**src/rtl/sc_config_bank_if.sv**
```systemverilog
// sc_config_bank_if: Avalon-MM slave bus between the Nios CPU and sc_config_bank
interface sc_config_bank_if #(
  parameter int ADDR_W = 4
);
  logic [31:0]       writedata;
  logic [31:0]       readdata;
  logic              readdatavalid;
  logic [ADDR_W-1:0] address;
  logic [3:0]        byteenable;
  logic              write;
  logic              read;
  logic              chipselect;
  logic              waitrequest_n;
  modport master (
    output writedata, address, byteenable, write, read, chipselect,
    input  readdata, readdatavalid, waitrequest_n
  );
  modport slave (
    input  writedata, address, byteenable, write, read, chipselect,
    output readdata, readdatavalid, waitrequest_n
  );
endinterface

```
**src/rtl/sc_config_bank.sv**
```systemverilog
// sc_config_bank: double-buffered Avalon-MM config/status bank, commits shadow->active on vsync rise
// SC_CONFIG_READBACK_EN: config reads return shadow words and CTRL exposes the pending bit
module sc_config_bank #(
  parameter int NUM_STATUS = 2,
  parameter int NUM_CONFIG = 8,
  parameter int ADDR_W     = 4
) (
  input  logic                     clk_i,
  input  logic                     rst_ni,
  sc_config_bank_if.slave          avalon_s,
  input  logic [NUM_STATUS*32-1:0] status_i,
  input  logic                     vsync_i,
  output logic [NUM_CONFIG*32-1:0] cfg_o,
  output logic                     commit_done_o
);
  localparam int CA = NUM_STATUS + NUM_CONFIG;
  if (2**ADDR_W <= CA) begin : g_addr_chk
    $error("sc_config_bank: ADDR_W too small for the register map");
  end
  typedef enum logic [1:0] {IDLE, PENDING, COMMIT} state_e;
  state_e                   state, state_n;
  logic [NUM_CONFIG*32-1:0] shadow;
  logic [NUM_STATUS*32-1:0] status_snap;
  logic                     imm, vsync_q, vs_rise, wr, rd, ctrl_wr, req;
  logic [31:0]              rdata;
  assign vs_rise  = vsync_i & ~vsync_q;
  assign wr       = avalon_s.chipselect & avalon_s.write;
  assign rd       = avalon_s.chipselect & avalon_s.read;
  assign ctrl_wr  = wr & (avalon_s.address == ADDR_W'(CA)) & avalon_s.byteenable[0];
  assign req      = ctrl_wr & avalon_s.writedata[0];
  assign avalon_s.waitrequest_n = 1'b1;
  // a request arriving in COMMIT re-arms instead of being lost
  always_comb begin
    state_n = (state == IDLE)    ? (req ? PENDING : IDLE) :
              (state == PENDING) ? (vs_rise ? COMMIT : PENDING) :
                                   (req ? PENDING : IDLE);
  end
  always_comb begin
    rdata = '0;
    for (int k = 0; k < NUM_STATUS; k++)
      if (avalon_s.address == ADDR_W'(k)) rdata = status_snap[32*k +: 32];
`ifdef SC_CONFIG_READBACK_EN
    for (int k = 0; k < NUM_CONFIG; k++)
      if (avalon_s.address == ADDR_W'(NUM_STATUS + k)) rdata = shadow[32*k +: 32];
    if (avalon_s.address == ADDR_W'(CA)) rdata = {29'b0, imm, state == PENDING, 1'b0};
`else
    if (avalon_s.address == ADDR_W'(CA)) rdata = {29'b0, imm, 2'b0};
`endif
  end
  always_ff @(posedge clk_i) begin
    if (!rst_ni) begin
      state                  <= IDLE;
      shadow                 <= '0;
      cfg_o                  <= '0;
      status_snap            <= '0;
      imm                    <= 1'b0;
      vsync_q                <= 1'b1;
      commit_done_o          <= 1'b0;
      avalon_s.readdata      <= '0;
      avalon_s.readdatavalid <= 1'b0;
    end else begin
      state   <= state_n;
      vsync_q <= vsync_i;
      if (vs_rise) status_snap <= status_i;
      if (ctrl_wr) imm <= avalon_s.writedata[2];
      for (int k = 0; k < NUM_CONFIG; k++)
        for (int b = 0; b < 4; b++)
          if (wr && avalon_s.address == ADDR_W'(NUM_STATUS + k) && avalon_s.byteenable[b])
            shadow[32*k + 8*b +: 8] <= avalon_s.writedata[8*b +: 8];
      if (imm || state == COMMIT) cfg_o <= shadow;
      commit_done_o          <= state == COMMIT;
      avalon_s.readdata      <= rd ? rdata : '0;
      avalon_s.readdatavalid <= rd;
    end
  end
endmodule

```
**src/flat_wrapper.sv**
```systemverilog
// flat-port wrapper written by rule: the top's interface ports become plain ports
module sc_config_bank_flat 
#(
  parameter int NUM_STATUS = 2,
  parameter int NUM_CONFIG = 8,
  parameter int ADDR_W     = 4
)
  (clk_i, rst_ni, status_i, vsync_i, cfg_o, commit_done_o, avalon_s_writedata, avalon_s_address, avalon_s_byteenable, avalon_s_write, avalon_s_read, avalon_s_chipselect, avalon_s_readdata, avalon_s_readdatavalid, avalon_s_waitrequest_n);
  sc_config_bank_if #(.ADDR_W(ADDR_W)) avalon_s_i ();
  input  logic clk_i;
  input  logic rst_ni;
  input  logic [NUM_STATUS*32-1:0] status_i;
  input  logic vsync_i;
  output logic [NUM_CONFIG*32-1:0] cfg_o;
  output logic commit_done_o;
  input wire logic [$bits(avalon_s_i.writedata)-1:0] avalon_s_writedata;
  input wire logic [$bits(avalon_s_i.address)-1:0] avalon_s_address;
  input wire logic [$bits(avalon_s_i.byteenable)-1:0] avalon_s_byteenable;
  input wire logic [$bits(avalon_s_i.write)-1:0] avalon_s_write;
  input wire logic [$bits(avalon_s_i.read)-1:0] avalon_s_read;
  input wire logic [$bits(avalon_s_i.chipselect)-1:0] avalon_s_chipselect;
  output wire logic [$bits(avalon_s_i.readdata)-1:0] avalon_s_readdata;
  output wire logic [$bits(avalon_s_i.readdatavalid)-1:0] avalon_s_readdatavalid;
  output wire logic [$bits(avalon_s_i.waitrequest_n)-1:0] avalon_s_waitrequest_n;
  assign avalon_s_i.writedata = avalon_s_writedata;
  assign avalon_s_i.address = avalon_s_address;
  assign avalon_s_i.byteenable = avalon_s_byteenable;
  assign avalon_s_i.write = avalon_s_write;
  assign avalon_s_i.read = avalon_s_read;
  assign avalon_s_i.chipselect = avalon_s_chipselect;
  assign avalon_s_readdata = avalon_s_i.readdata;
  assign avalon_s_readdatavalid = avalon_s_i.readdatavalid;
  assign avalon_s_waitrequest_n = avalon_s_i.waitrequest_n;
  sc_config_bank #(.NUM_STATUS(NUM_STATUS), .NUM_CONFIG(NUM_CONFIG), .ADDR_W(ADDR_W)) u_core (.clk_i(clk_i), .rst_ni(rst_ni), .avalon_s(avalon_s_i), .status_i(status_i), .vsync_i(vsync_i), .cfg_o(cfg_o), .commit_done_o(commit_done_o));
endmodule
```
**config.mk**
```make
export PLATFORM = ihp-sg13g2
export DESIGN_NAME = sc_config_bank_flat
export DESIGN_NICKNAME = d
export VERILOG_FILES = /design/src/rtl/sc_config_bank_if.sv /design/src/rtl/sc_config_bank.sv /design/src/flat_wrapper.sv
export SDC_FILE = /design/constraint.sdc
export NUM_CORES = 1
export LEC_CHECK = 0
export ABC_CLOCK_PERIOD_IN_PS = 1100
export BUFFER_PORTS_ARGS = -buffer_cell sg13g2_buf_2
export CORE_UTILIZATION = 50
export DETAILED_ROUTE_END_ITERATION = 8
export PLACE_DENSITY = 0.73
export SLEW_MARGIN = 10
export SYNTH_ARGS = -nofsm -noshare
export SYNTH_HDL_FRONTEND = slang
export SYNTH_SLANG_ARGS = --single-unit
```
**constraint.sdc**
```tcl
create_clock -name clk_i -period 1.1 [get_ports clk_i]
set_clock_uncertainty 0.1 [all_clocks]
set_input_delay 0.055 -clock clk_i [delete_from_list [all_inputs] [get_ports clk_i]]
set_output_delay 0.055 -clock clk_i [all_outputs]
set_load 0.01 [all_outputs]
```
==> results of run 1 <==
synth_stat cells, types with 2 or more instances:
cell / n
sg13g2_and4_1: 4
sg13g2_a21oi_2: 30
sg13g2_nand2b_1: 67
sg13g2_nand3_1: 294
sg13g2_buf_1: 102
sg13g2_nor2b_1: 4
sg13g2_nand2_2: 30
sg13g2_nor2_1: 4
sg13g2_inv_1: 2
sg13g2_buf_2: 112
sg13g2_buf_8: 23
sg13g2_and3_2: 3
sg13g2_nand4_1: 24
sg13g2_o21ai_1: 258
sg13g2_and2_1: 291
sg13g2_buf_16: 2
sg13g2_dfrbpq_1: 614
sg13g2_a21oi_1: 321
sg13g2_buf_4: 59
sg13g2_nand2_1: 65
sg13g2_nor2b_2: 3
sg13g2_mux2_1: 257
cell type report:
type	count	area [µm²]	area share
tie cells	615	4460	0.0648
inverters	3	21.8	0.000316
multi-input cells	1662	17600	0.256
repair buffers	1012	12200	0.178
clock inverters	1	7.26	0.000105
clock buffers	97	4400	0.0639
flip-flops and latches	614	30100	0.437
power by group:
group | switching (µW) | total (µW) | internal, µW
sequential | 49.0 | 30400 | 30400
clock | 6780 | 19600 | 12800
combinational | 1110 | 1890 | 776
total | 7940 | 51900 | 44000
stage by stage:
stage / setup slack (ns) / total power (µW)
CTS: -0.00591 / 51800
global placement: -0.0916 / 32200
global route: -0.0421 / 52900
finish: -0.0478 / 51900
detailed placement: -0.138 / 32200
floorplan: 0.123 / 31500
logic make-up (layout without fill, tap and decap cells):
family                 after synthesis  after routing  synth area share
AOI/OAI and AO/OA                  611            611             0.112
buffers and inverters              301           1113            0.0641
DFF                                614            614             0.590
muxes                              257            257            0.0915
other                                1            615          0.000142
and+or+nand+nor                    794            794             0.142
cell usage in the layout (no fill, tap or decap), drive strengths merged, types with 4 or more instances in the layout:
master and count:
tiehi 615, and2 291, nand3 294, and4 4, mux2 257, buf 1013, nor2b 7, and3 4
nand2b 67, nand4 24, a21oi 351, o21ai 258, nand2 95, nor2 5, inv 4, dlygate4sd3 96
dfrbpq 614
worst max-delay path by stage:
stage / from / to / slack (ns)
finish: avalon_s_address[3] / u_core.avalon_s.readdata[16] / -0.05
global route: u_core.state[1] / u_core.cfg_o[106] / -0.04
CTS: u_core.state[1] / u_core.cfg_o[106] / -0.006
detailed placement: u_core.state[0] / u_core.cfg_o[99] / -0.14
global placement: avalon_s_chipselect / u_core.shadow[90] / -0.09
floorplan: u_core.state[1] / u_core.cfg_o[156] / 0.12
metal layers:
| metal | global-route usage | routed length (µm) | share of wire | vias up |
|---|---|---|---|---|
| Metal1 | - | - | - | 11700 |
| Metal2 | 0.307 | 63800 | 0.48 | 11000 |
| Metal3 | 0.238 | 65200 | 0.49 | 571 |
| Metal4 | 0.00196 | 3690 | 0.028 | 4 |
| Metal5 | 0 | 47 | 0.00035 | - |
flip-flops by register name (all words and copies together), names as in the netlist:
register	cells
u_core.avalon_s.readdata	32
u_core.avalon_s.readdatavalid	1
u_core.cfg_o	256
u_core.commit_done_o	1
u_core.imm	1
u_core.shadow	256
u_core.state	2
u_core.status_snap	64
u_core.vsync_q	1
worst reg2reg max path, delay by kind of cell, from the launching register on:
family          cells  stage delay [ns]
buf+inv             4             0.35
compound gates      2             0.21
flops               1             0.18
simple gates        1             0.14
timing repair:
| action | in CTS | in global routing |
|---|---|---|
| hold buffers | 96 | 0 |
| endpoints found under the setup margin | 112 | 211 |
| pin swaps | 8 | 39 |
| setup buffers | 3 | 6 |
| gates resized for setup | 34 | 68 |
| endpoints found under the hold margin | 157 | 0 |
==> flow_results.org, run 1 <==
** Run status
- Status :: finished, violations left
- Failing checks :: fanout limit, setup timing

** Critical path
- The endpoint identified for the worst register-to-register timing path is u_core.cfg_o[106].
- The worst setup path is of the input pin to register kind.
- Slowest cell on crit path :: sg13g2_dlygate4sd3_1
- Of all nets on the critical path, the largest fanout is 7.
- Kind of start point of the critical path :: input pin
- In this design, the stage delay of the slowest critical-path cell is 0.38 ns.
- In this design, the largest share of critical-path delay is due to buffers and inverters.
- The critical path contains buffers and inverters numbering 5 combined.
- The number of cells on the worst reg-to-reg path is 7.
- Required time of the worst setup path :: 1.21 ns
- At the worst endpoint, the arrival time is 1.25 ns.
- Dominant cell type by count on the critical path :: sg13g2_buf_1
- Setup slack of the worst register-to-register path :: -0.03 ns
- Total number of cells along the worst setup path :: 8
- Endpoint kind of the worst setup timing path :: register
- Worst path cell trace :: buf_2 > dlygate4sd3_1 > buf_1 > nor4_2 > buf_8 > buf_1 > nand2_2 > a21oi_2
- Beginning of the worst register-to-register path :: u_core.state[1]

** Flow run
- Max-cap violations in this run came to 0.

** Synthesis
- After synthesis the cells add up to 0.0510 mm².
- Mean cell area of the mapped netlist :: 19.8 µm²
- Synth unique cells :: 31
- For this run, the number of Yosys warnings is 1.
- Top FF cell, synth :: sg13g2_dfrbpq_1
- Of the synthesized area, sequential elements account for 0.590.
- The share of synthesized area in the top cell type comes to 0.590.
- By area the synthesized netlist is led by sg13g2_dfrbpq_1 59%, sg13g2_mux2_1 9.1%, sg13g2_a21oi_1 5.7%.
- The synthesized design spends more area on one cell type than any other, namely sg13g2_dfrbpq_1.
- Synthesis inferred 614 register bits.
- Post-synthesis instance total :: 2578

** Power and ir drop
- Leakage power total :: 2.60 µW
- Maximum resistive drop on vdd :: 0.0203 V
- Power Density :: 754 mW/mm²

** GRT
- Wire length of the first global-routing pass :: 193000 µm
- Global routing finished with a remaining overflow of 0.
- Entering global routing, the biggest net connects 17 pins.
- The via count of the first global-routing pass is 24100.
- Across every metal layer, demand over resource in global routing totals 0.135.
- Initial antenna violation count :: 0

** Clocking
- TritonCTS sink count :: 614
- Clock latency on the worst-skew pair, taken at its later pin, is 0.34 ns.
- TritonCTS created 94 clock buffers.
- CTS tree :: built
- CTS H-Tree Depth :: 4
- Counting along the longest clock path gives a buffer depth of 3.
- After clock tree synthesis, the clock-pin slew on the worst setup and hold paths is 0.03 ns.
- The root buffer cell chosen for the clock tree is sg13g2_buf_16.

** Final layout
- Number of cells in the finished layout apart from fillers :: 4004
- Final cell utilization of the core :: 0.680
- Number of antenna cells inserted :: 0
- For this run, the post-layout net count is 4112.
- Counting the fill cells in the layout gives 4409.
- In the final layout, the share of cells above drive strength 1 is 0.221.
- Final standard cell area without fillers :: 0.0689 mm²
- From synthesis to final layout, the design area changed by 35.1%.

** Timing
- For the final routed database, the setup TNS stands at -0.270 ns.
- Final slew viol count :: 0
- Highest achievable clock rate :: 871 MHz
- Setup violations remaining at the end of the flow were counted as 20.
- Max-fanout violation count :: 1
- Slew at the pin closest to its max-slew limit :: 0.250 ns
- Worst rel slew slack :: 0.900
- Post-route worst hold slack :: 0.0387 ns
- The routed design could run at a clock period as short as 1.15 ns.
- Setup slack after layout :: -0.0478 ns
- Final period utilization :: 1.04
- Hold Violations, Final :: 0
- RSZ-0062 raised after global routing :: yes

** Die
- The floorplan has 84 rows.
- Die boundary width :: 354 µm
- For this design the top-level I/O count stands at 401.
- Tap insertion was completed with 0 tapcells.
- The region available for standard cell placement spans 0.101 mm².
- The floorplan step set the die height to 354 µm.
- Initial Util :: 0.504
- The die covers 0.126 mm².

** Place
- Gpl congestion :: 0.610
- Area after detailed placement :: 0.0622 mm²
- Detailed placement ended at an HPWL of 97800 µm.
- In this run the tool buffered the top-level ports with 399 buffer cells.
- Number of placed cells counting well taps :: 3802

** Drt
- Initial DRC Count :: 1441
- The final route contains 23200 vias.
- Dividing the detail-routed wire length by the instance count gives 33.2 µm.
- The first detailed-routing pass ran for 5 iterations.
- Post-route DRC violation count :: 0
- Wire length reported by the detailed router :: 133000 µm
- In this run the remaining antenna-violating nets after routing total 0.
- After detailed routing, the number of vias per cell comes to 5.79.

** Worst hold path
- Worst min-delay path endpoint :: u_core.state[0]
- Hold Crit Depth :: 4
- The tightest min-delay check is of the input pin to register type.
- The startpoint identified for the worst hold timing path is avalon_s_byteenable[0].
Power figures use the tool's default switching activity.
==> run 2, diff against run 1 <==
Settings changed: BUFFER_PORTS_ARGS -buffer_cell sg13g2_buf_2 to not set, DONT_BUFFER_PORTS set to 1, PLACE_DENSITY 0.73 to 0.68, SKIP_LAST_GASP set to 1.
==> run 2 against run 1 <==
- the run ends with hold timing, fanout limit, setup timing unresolved
- hold slack got worse by 0.17 ns
- largest cell class unchanged
- die area did not move
- critical path depth fell by 2
- cell area fell by 5.5%
- clock-buffer cell count did not move
- first-iteration DRC count fell by 18%
- wire length fell by 3.7%
- sequential cell count did not move
- utilization fell by 3.7 points
- sequential power barely moved
- non-clock buffer count fell by 448
- final cell count fell by 11%
==> flow_results.org, run 2 (synthesized netlist as in run 1, its figures left out) <==
** Run status
- Status :: finished, violations left
- Failing checks :: hold timing, fanout limit, setup timing

** Critical path
- Endpoint kind of the worst setup timing path :: register
- Worst path cell trace :: dlygate4sd3_1 > nand3_1 > buf_4 > or3_1 > dlygate4sd3_1 > o21ai_1
- Among all stages on the critical path, the largest delay is contributed by sg13g2_dlygate4sd3_1.
- Maximum cell stage delay along the critical path :: 0.39 ns (about the same)
- Among cell families on the critical path, the largest total delay comes from buffers and inverters.
- Buffers plus inverters on the worst setup path :: 3 (-2)
- STA classifies the critical path startpoint as an input pin.
- The worst setup path is of the input pin to register kind.
- CP Max Fanout :: 3 (-4)
- The cell that appears most often on the critical path is sg13g2_dlygate4sd3_1.
- Required time of the worst setup path :: 1.21 ns (about the same)
- The data arrival time at the worst-slack endpoint was 1.27 ns (+0.02 ns).

** Timing
- Final period utilization :: 1.05 (+0.00795)
- The max-slew headroom at the worst pin was 0.861 (-0.0399).
- Slew at the pin closest to its max-slew limit :: 0.350 ns (+0.100 ns)
- The top achievable clock speed was 865 MHz (-0.76%).
- The final setup slack of the worst path was -0.0565 ns (-0.00875 ns).
- The final total negative setup slack came to -0.647 ns (-0.377 ns).
- Max-fanout violation count :: 2 (+1)
- RSZ-0062 raised after global routing :: yes
- The max-slew violation total from the final report was 0 (unchanged).
- Hold Violations, Final :: 75 (+75)
- Final setup violation count :: 45 (+130%)
- The post-route worst hold slack is -0.127 ns (-0.166 ns).
- Final critical path time including I/O delays and setup :: 1.16 ns (+0.00875 ns)

** GRT
- Wire length of the first global-routing pass :: 182000 µm (-5.9%)
- The overall global routing resource usage came to 0.129 (-0.00590).
- Vias in the first global route :: 22000 (-8.7%)
- Largest net degree at the start of global routing :: 261 (+244)
- The initial antenna violation count was 0 (unchanged).
- The sum of overflow across all layers after global routing was 0 (unchanged).

** Clocking
- Post-CTS clock slew at the launch and capture registers of the worst setup and hold paths :: 0.02 ns (about the same)
- Max Buffers Root-to-Sink :: 3 (unchanged)
- TritonCTS built the clock tree.
- Clock tree root driver cell :: sg13g2_buf_16
- CTS Buf Count :: 94 (unchanged)
- The number of sinks driven by the clock tree came to 614 (unchanged).
- The insertion delay to the later sink of the worst-skew pair came to 0.34 ns (about the same).
- The H-tree level count was 4 (unchanged).

** Drt
- Average vias per placed instance :: 6.04 (+4.2%)
- The total detailed-routing wirelength is 128000 µm (-3.7%).
- Metal4 WL :: 3700 µm (+0.35%)
- Total routed wire length on the Metal2 layer :: 59600 µm (-6.7%)
- The number of optimization iterations in the first detailed-route pass came to 5 (unchanged).
- WL per Instance :: 36.0 µm (+8.4%)
- The total vias in the final route came to 21500 (-7.4%).
- The post-detailed-route count of antenna-violating nets came to 0 (unchanged).
- The number of violations reported at the end of detailed-routing iteration 0 was 1188 (-18%).
- The Metal3 layer wire length in the routed design is 64300 µm (-1.4%).
- Post-route DRC violation count :: 0 (unchanged)

** Die
- The boundary pin count is 401 (unchanged).
- Number of rows created at floorplan :: 84 (unchanged)
- Tap cell count :: 0 (unchanged)
- Initial Util :: 0.504 (unchanged)
- The overall die height was 354 µm (unchanged).
- The core region area was 0.101 mm² (unchanged).
- The x dimension of the die came to 354 µm (unchanged).
- The area enclosed by the die boundary was 0.126 mm² (unchanged).

** Power and ir drop
- Power Density :: 793 mW/mm² (+5.2%)
- Maximum resistive drop on vdd :: 0.0166 V (-19%)
- Leakage power total :: 2.77 µW (+6.3%)

** Final layout
- Registers with the most flip-flops :: u_core.cfg_o: 256 flops, u_core.shadow: 256 flops, u_core.status_snap: 64 flops
- Number of antenna cells inserted :: 0 (unchanged)
- The area of combinational cells with multiple inputs was 0.0176 mm² (about the same).
- The share of cells above drive strength 1 came to 0.131 (-0.0900).
- Register area :: 0.0301 mm² (about the same)
- Leaving out fill and tap cells, the most frequent cells in the layout are 615 x sg13g2_tiehi, 612 x sg13g2_dfrbpq_1, 318 x sg13g2_a21oi_1, 294 x sg13g2_nand3_1, 291 x sg13g2_and2_1.
- Relative to the synthesized area, the layout overhead comes to 27.7%.
- The final-layout fill cell count came to 4631 (+5.0%).
- The number of nets in the layout came to 3664 (-11%).
- Leading cell type in the layout, fill and taps excluded :: sg13g2_tiehi

** Place
- The placed wire-length estimate after detailed placement came to 89300 µm (-8.7%).
- The global placement routability congestion was 0.587 (-3.9%).
- The count of port buffers added during placement came to 0 (-100%).

** Worst hold path
- Class of the worst hold path :: input pin to register

** Flow run
- Max Cap Viol :: 0 (unchanged)
==> run 2: repair_timing <==
action / 4_1_cts / 5_1_grt
endpoints found under the hold margin: 357 / 31
hold buffers: 124 / 3
cloned: 0 / 0
setup endpoints to repair: 234 / 404
resized for setup: 89 / 86
pin swaps: 28 / 98
setup buffers: 7 / 11
==> run 2: power breakdown <==
group	internal, µW	switching, µW	total [µW]
Sequential	30400	48.4	30400
Combinational	612	999	1610
Clock	12800	6760	19600
==> run 2: layer usage <==
| layer | GRT usage | share of wire | vias up |
|---|---|---|---|
| Metal3 | 0.235 | 0.50 | 528 |
| Metal2 | 0.282 | 0.47 | 10200 |
| Metal4 | 0.00344 | 0.029 | 18 |
| Metal1 | - | - | 10800 |
| Metal5 | 0.000461 | 0.0023 | - |
==> run 2: layout make-up <==
type / count / area share
Inverter: 3 / 0.000641
Multi-Input combinational cell: 1662 / 0.271
Clock inverter: 1 / 0.000112
Timing Repair Buffer: 564 / 0.130
Sequential cell: 614 / 0.462
Clock buffer: 97 / 0.0676
Tie cell: 615 / 0.0686
==> run 2: path summary, 6_finish.rpt <==
check	from	endpoint	depth (start not counted)	slack [ns]
worst min-delay path	avalon_s_address[0]	u_core.avalon_s.readdata[20]	4	-0.13
worst min register to register	u_core.status_snap[16]	u_core.avalon_s.readdata[16]	2	0.20
worst max register to register	u_core.state[0]	u_core.cfg_o[130]	7	-0.03
worst max-delay path	avalon_s_chipselect	u_core.avalon_s.readdata[2]	6	-0.06
==> run 2: per-stage QoR <==
stage / setup WS [ns] / utilization / instances / total power, µW / cell area, µm²
CTS: -0.0292 / 0.633 / 3537 / 51500 / 64100
floorplan: 0.123 / - / 3192 / 31500 / 55400
finish: -0.0565 / 0.643 / 3556 / 51600 / 65100
global route: -0.0622 / 0.643 / 3556 / 52600 / 65100
detailed placement: -0.198 / 0.565 / 3310 / 31900 / 57100
global placement: -0.141 / 0.564 / 3309 / 31900 / 57100
==> run 2: worst reg2reg max path: stages (launching register included) <==
cell and delay, ns:
sg13g2_dfrbpq_1 0.17, sg13g2_buf_2 0.08, sg13g2_nor2b_2 0.13, sg13g2_buf_8 0.16, sg13g2_buf_16 0.10, sg13g2_buf_8 0.08, sg13g2_o21ai_1 0.09, sg13g2_a21oi_1 0.10
==> run 3, diff against run 2 <==
Settings changed: ABC_AREA set to 1.
==> run 3 against run 2 <==
- the run still ends with hold timing, fanout limit, setup timing unresolved
- total power increased by 1.3%
- sequential power about the same
- first-iteration DRC count increased by 20%
- final cell count rose by 14%
- clock-buffer cell count unchanged
- largest power group unchanged
- highest routed layer unchanged
==> flow_results.org, run 3 <==
** Run status
- The flow ran to the end, but the final reports show violations.
- The checks that failed: hold timing, fanout limit, setup timing.

** Synthesis
- The gate count after technology mapping was 3035 (+18%).
- Most frequently used cell type in the post-synthesis netlist :: sg13g2_dfrbpq_1
- In the synthesized netlist the dominant register cell turns out to be sg13g2_dfrbpq_1.
- #FFs+latches synth :: 614 (unchanged)
- Counting instances in the post-synthesis netlist gives the leading cell types as 614 x sg13g2_dfrbpq_1, 359 x sg13g2_inv_1, 322 x sg13g2_a21oi_1, 321 x sg13g2_o21ai_1, 313 x sg13g2_nor2_2.
- Syn. warnings :: 1 (unchanged)
- Synth unique cells :: 26 (-16%)
- The synthesized area per cell is 17.3 µm² (-13%).
- Netlist Area Pre-Place :: 0.0525 mm² (+3.0%)
- The biggest area contributor in the post-synthesis netlist is sg13g2_dfrbpq_1.
- Fraction of the yosys area taken by sequential cells :: 0.573 (-0.0171)
- Area fraction of the dominant cell type after synthesis :: 0.573 (-0.0171)
- After synthesis, the cell types taking the most area are sg13g2_dfrbpq_1 57%, sg13g2_nor2_2 6.5%, sg13g2_a21oi_1 5.6%.

** GRT
- The initial antenna violation count is 0 (unchanged).
- Total GRT Usage :: 0.123 (-0.00622)
- The pin count of the biggest net entering global routing is 566 (+120%).
- Global-route track usage on Metal2 :: 0.272 (-0.0101)
- The via count of the first global-routing pass was 22800 (+3.6%).
- The global routing usage on Metal4 is 0.00288 (-0.000560).
- Metal2 is the most crowded layer.
- Wire length of the first global-routing pass :: 178000 µm (-1.9%)
- GR Util Metal3 :: 0.221 (-0.0143)
- The sum of overflow across all layers after global routing was 0 (unchanged).

** Final layout
- Final standard cell area without fillers :: 0.0672 mm² (+3.2%)
- Post-synthesis to final-layout area growth :: 28.0%
- Share of final-layout standard cells stronger than drive strength 1 :: 0.171 (+0.0406)
- Number of nets in the layout :: 4153 (+13%)
- Leaving out fill and tap cells, the most frequent cell in the layout is sg13g2_tiehi.
- In the layout the commonest cells are 615 x sg13g2_tiehi, 613 x sg13g2_dfrbpq_1, 359 x sg13g2_inv_1, 321 x sg13g2_o21ai_1, 315 x sg13g2_a21oi_1.
- Registers with the most flip-flops :: u_core.cfg_o: 256 flops, u_core.shadow: 256 flops, u_core.status_snap: 64 flops

** Timing
- The post-route worst hold slack came to -0.239 ns (-0.112 ns).
- The top achievable clock speed came to 821 MHz (-5.0%).
- The slew at the pin with the worst max-slew slack is 0.676 ns (+0.326 ns).
- The period utilization was 1.11 (+0.0553).
- Final slew viol count :: 0 (unchanged)
- The final setup slack of the worst path was -0.117 ns (-0.0608 ns).
- Worst rel slew slack :: 0.731 (-0.130)
- The time the worst path needs with I/O delays and setup was 1.22 ns (+0.0608 ns).
- Hold Violations, Final :: 247 (+230%)
- Final setup violation count :: 131 (+190%)
- The final total negative setup slack is -5.12 ns (-4.47 ns).
- The number of max-fanout violations in the final report came to 9 (+7).
- Setup repair after global routing could not meet its margin everywhere.

** Clocking
- The H-tree level count came to 4 (unchanged).
- The tree is rooted in a sg13g2_buf_16.
- CTS Buf Count :: 94 (unchanged)
- Max Buffers Root-to-Sink :: 3 (unchanged)
- The number of sinks driven by the clock tree was 614 (unchanged).
- CTS tree :: built
- Post-CTS clock slew at the launch and capture registers of the worst setup and hold paths :: 0.03 ns (about the same)
- Clock insertion delay at the later pin of the skew report :: 0.34 ns (about the same)

** Place
- Gpl congestion :: 0.579 (-1.4%)
- The count of port buffers added during placement came to 0 (unchanged).
- The placed cell area was 0.0575 mm² (+0.60%).
- HPWL after detailed placement :: 83200 µm (-6.8%)
- The post-placement worst setup slack was -0.171 ns (+0.0268 ns).

** Drt
- The total vias in the final route came to 23000 (+7.1%).
- The routed wirelength normalized by instance count came to 32.1 µm (-11%).
- The routed via count divided by cell count was 5.68 (-5.9%).
- Wire length reported by the detailed router :: 130000 µm (+1.7%)
- The number of remaining DRC errors is 0 (unchanged).
- First-pass DRT Iterations :: 5 (unchanged)
- The number of violations reported at the end of detailed-routing iteration 0 was 1427 (+20%).
- The post-detailed-route count of antenna-violating nets came to 0 (unchanged).

** Critical path
- Critical setup path kind :: register to register
- Endpoint kind of the worst setup timing path :: register
- The maximum fanout encountered on the critical timing path was 8 (+5).
- The data required time of the critical path came to 1.21 ns (about the same).
- The data arrival time at the worst-slack endpoint was 1.33 ns (+0.06 ns).
- The worst setup path is launched from a register.

** Die
- Vertical die dimension :: 359 µm (+1.3%)
- Core outline area :: 0.104 mm² (+2.7%)
- The tap cell instance count is 0 (unchanged).
- The area enclosed by the die boundary was 0.129 mm² (+2.7%).
- Initial Util :: 0.505 (+0.00130)
- Number of top-level design ports :: 401 (unchanged)
- The row count came to 85 (+1.2%).
- Die boundary width :: 359 µm (+1.3%)

** Flow run
- The number of max-cap violations came to 0 (unchanged).

** Power and ir drop
- The worst-case vdd ir drop came to 0.0131 V (-21%).
- The power density of the placed cells was 779 mW/mm² (-1.8%).
- Leakage power total :: 2.84 µW (+2.4%)

** Worst hold path
- In this run the worst hold path is classified as input pin to register.
-- run 3: worst max-delay path, stage by stage (launching register included) --
cell	delay (ns)
sg13g2_dfrbpq_1	0.18
sg13g2_nand2b_2	0.10
sg13g2_nand2_2	0.08
sg13g2_buf_16	0.11
sg13g2_buf_16	0.09
sg13g2_buf_16	0.08
sg13g2_buf_16	0.08
sg13g2_buf_16	0.07
sg13g2_o21ai_1	0.13
sg13g2_a21oi_1	0.07
-- run 3: through the flow --
stage	hold WS (ns)	utilization	std cells	power (µW)
final	-0.239	0.646	4049	52300
after global routing	-0.205	0.646	4045	53300
after CTS	-0.197	0.626	3987	51900
after detailed placement	0.0599	0.553	3724	32300
after global placement	0.0591	0.553	3720	32300
after floorplan	0.0518	-	3649	32000
-- run 3: path summary, 6_finish.rpt --
path	cells past startpoint	slack (ns)	startpoint	to
min	2	-0.24	rst_ni	u_core.cfg_o[135]
max reg2reg	9	-0.12	u_core.state[0]	u_core.cfg_o[202]
min reg2reg	2	0.19	u_core.shadow[211]	u_core.cfg_o[211]
max	9	-0.12	u_core.state[0]	u_core.cfg_o[202]
-- run 3: timing repair --
item / in CTS / in global routing
setup buffers: 20 / 28
hold buffers: 149 / 36
hold endpoints to repair: 394 / 225
resized for setup: 58 / 110
setup endpoints to repair: 150 / 417
pin swaps: 9 / 17
-- run 3: final cells by class --
class | instances | area [µm²]
timing repair buffer | 562 | 9700
clock buffer | 97 | 4400
inverter | 370 | 2070
antenna | 4 | 21.8
multi-input combinational | 1786 | 16400
sequential | 614 | 30100
tie | 615 | 4460
fill | 4858 | 36800
clock inverter | 1 | 7.26
-- run 3: kinds of logic (layout without fill, tap and decap cells) --
group / after synthesis / after routing / synth area share
buffers and inverters: 634 / 1030 / 0.115
flip-flops: 614 / 614 / 0.573
other: 1 / 619 / 0.000138
AND/OR/NAND/NOR: 1112 / 1112 / 0.194
AO/OA/AOI/OAI: 674 / 674 / 0.118
-- run 3: metal layers --
| layer | routed length, µm | part of all wire | vias to the layer above |
|---|---|---|---|
| Metal4 | 3820 | 0.029 | 18 |
| Metal3 | 64200 | 0.49 | 524 |
| Metal5 | 348 | 0.0027 | - |
| Metal1 | - | - | 11800 |
| Metal2 | 61700 | 0.47 | 10700 |
-- run 3: power breakdown --
group | switching (µW) | internal (µW)
sequential | 111 | 30600
combinational | 1340 | 702
clock | 6780 | 12800
total | 8230 | 44100
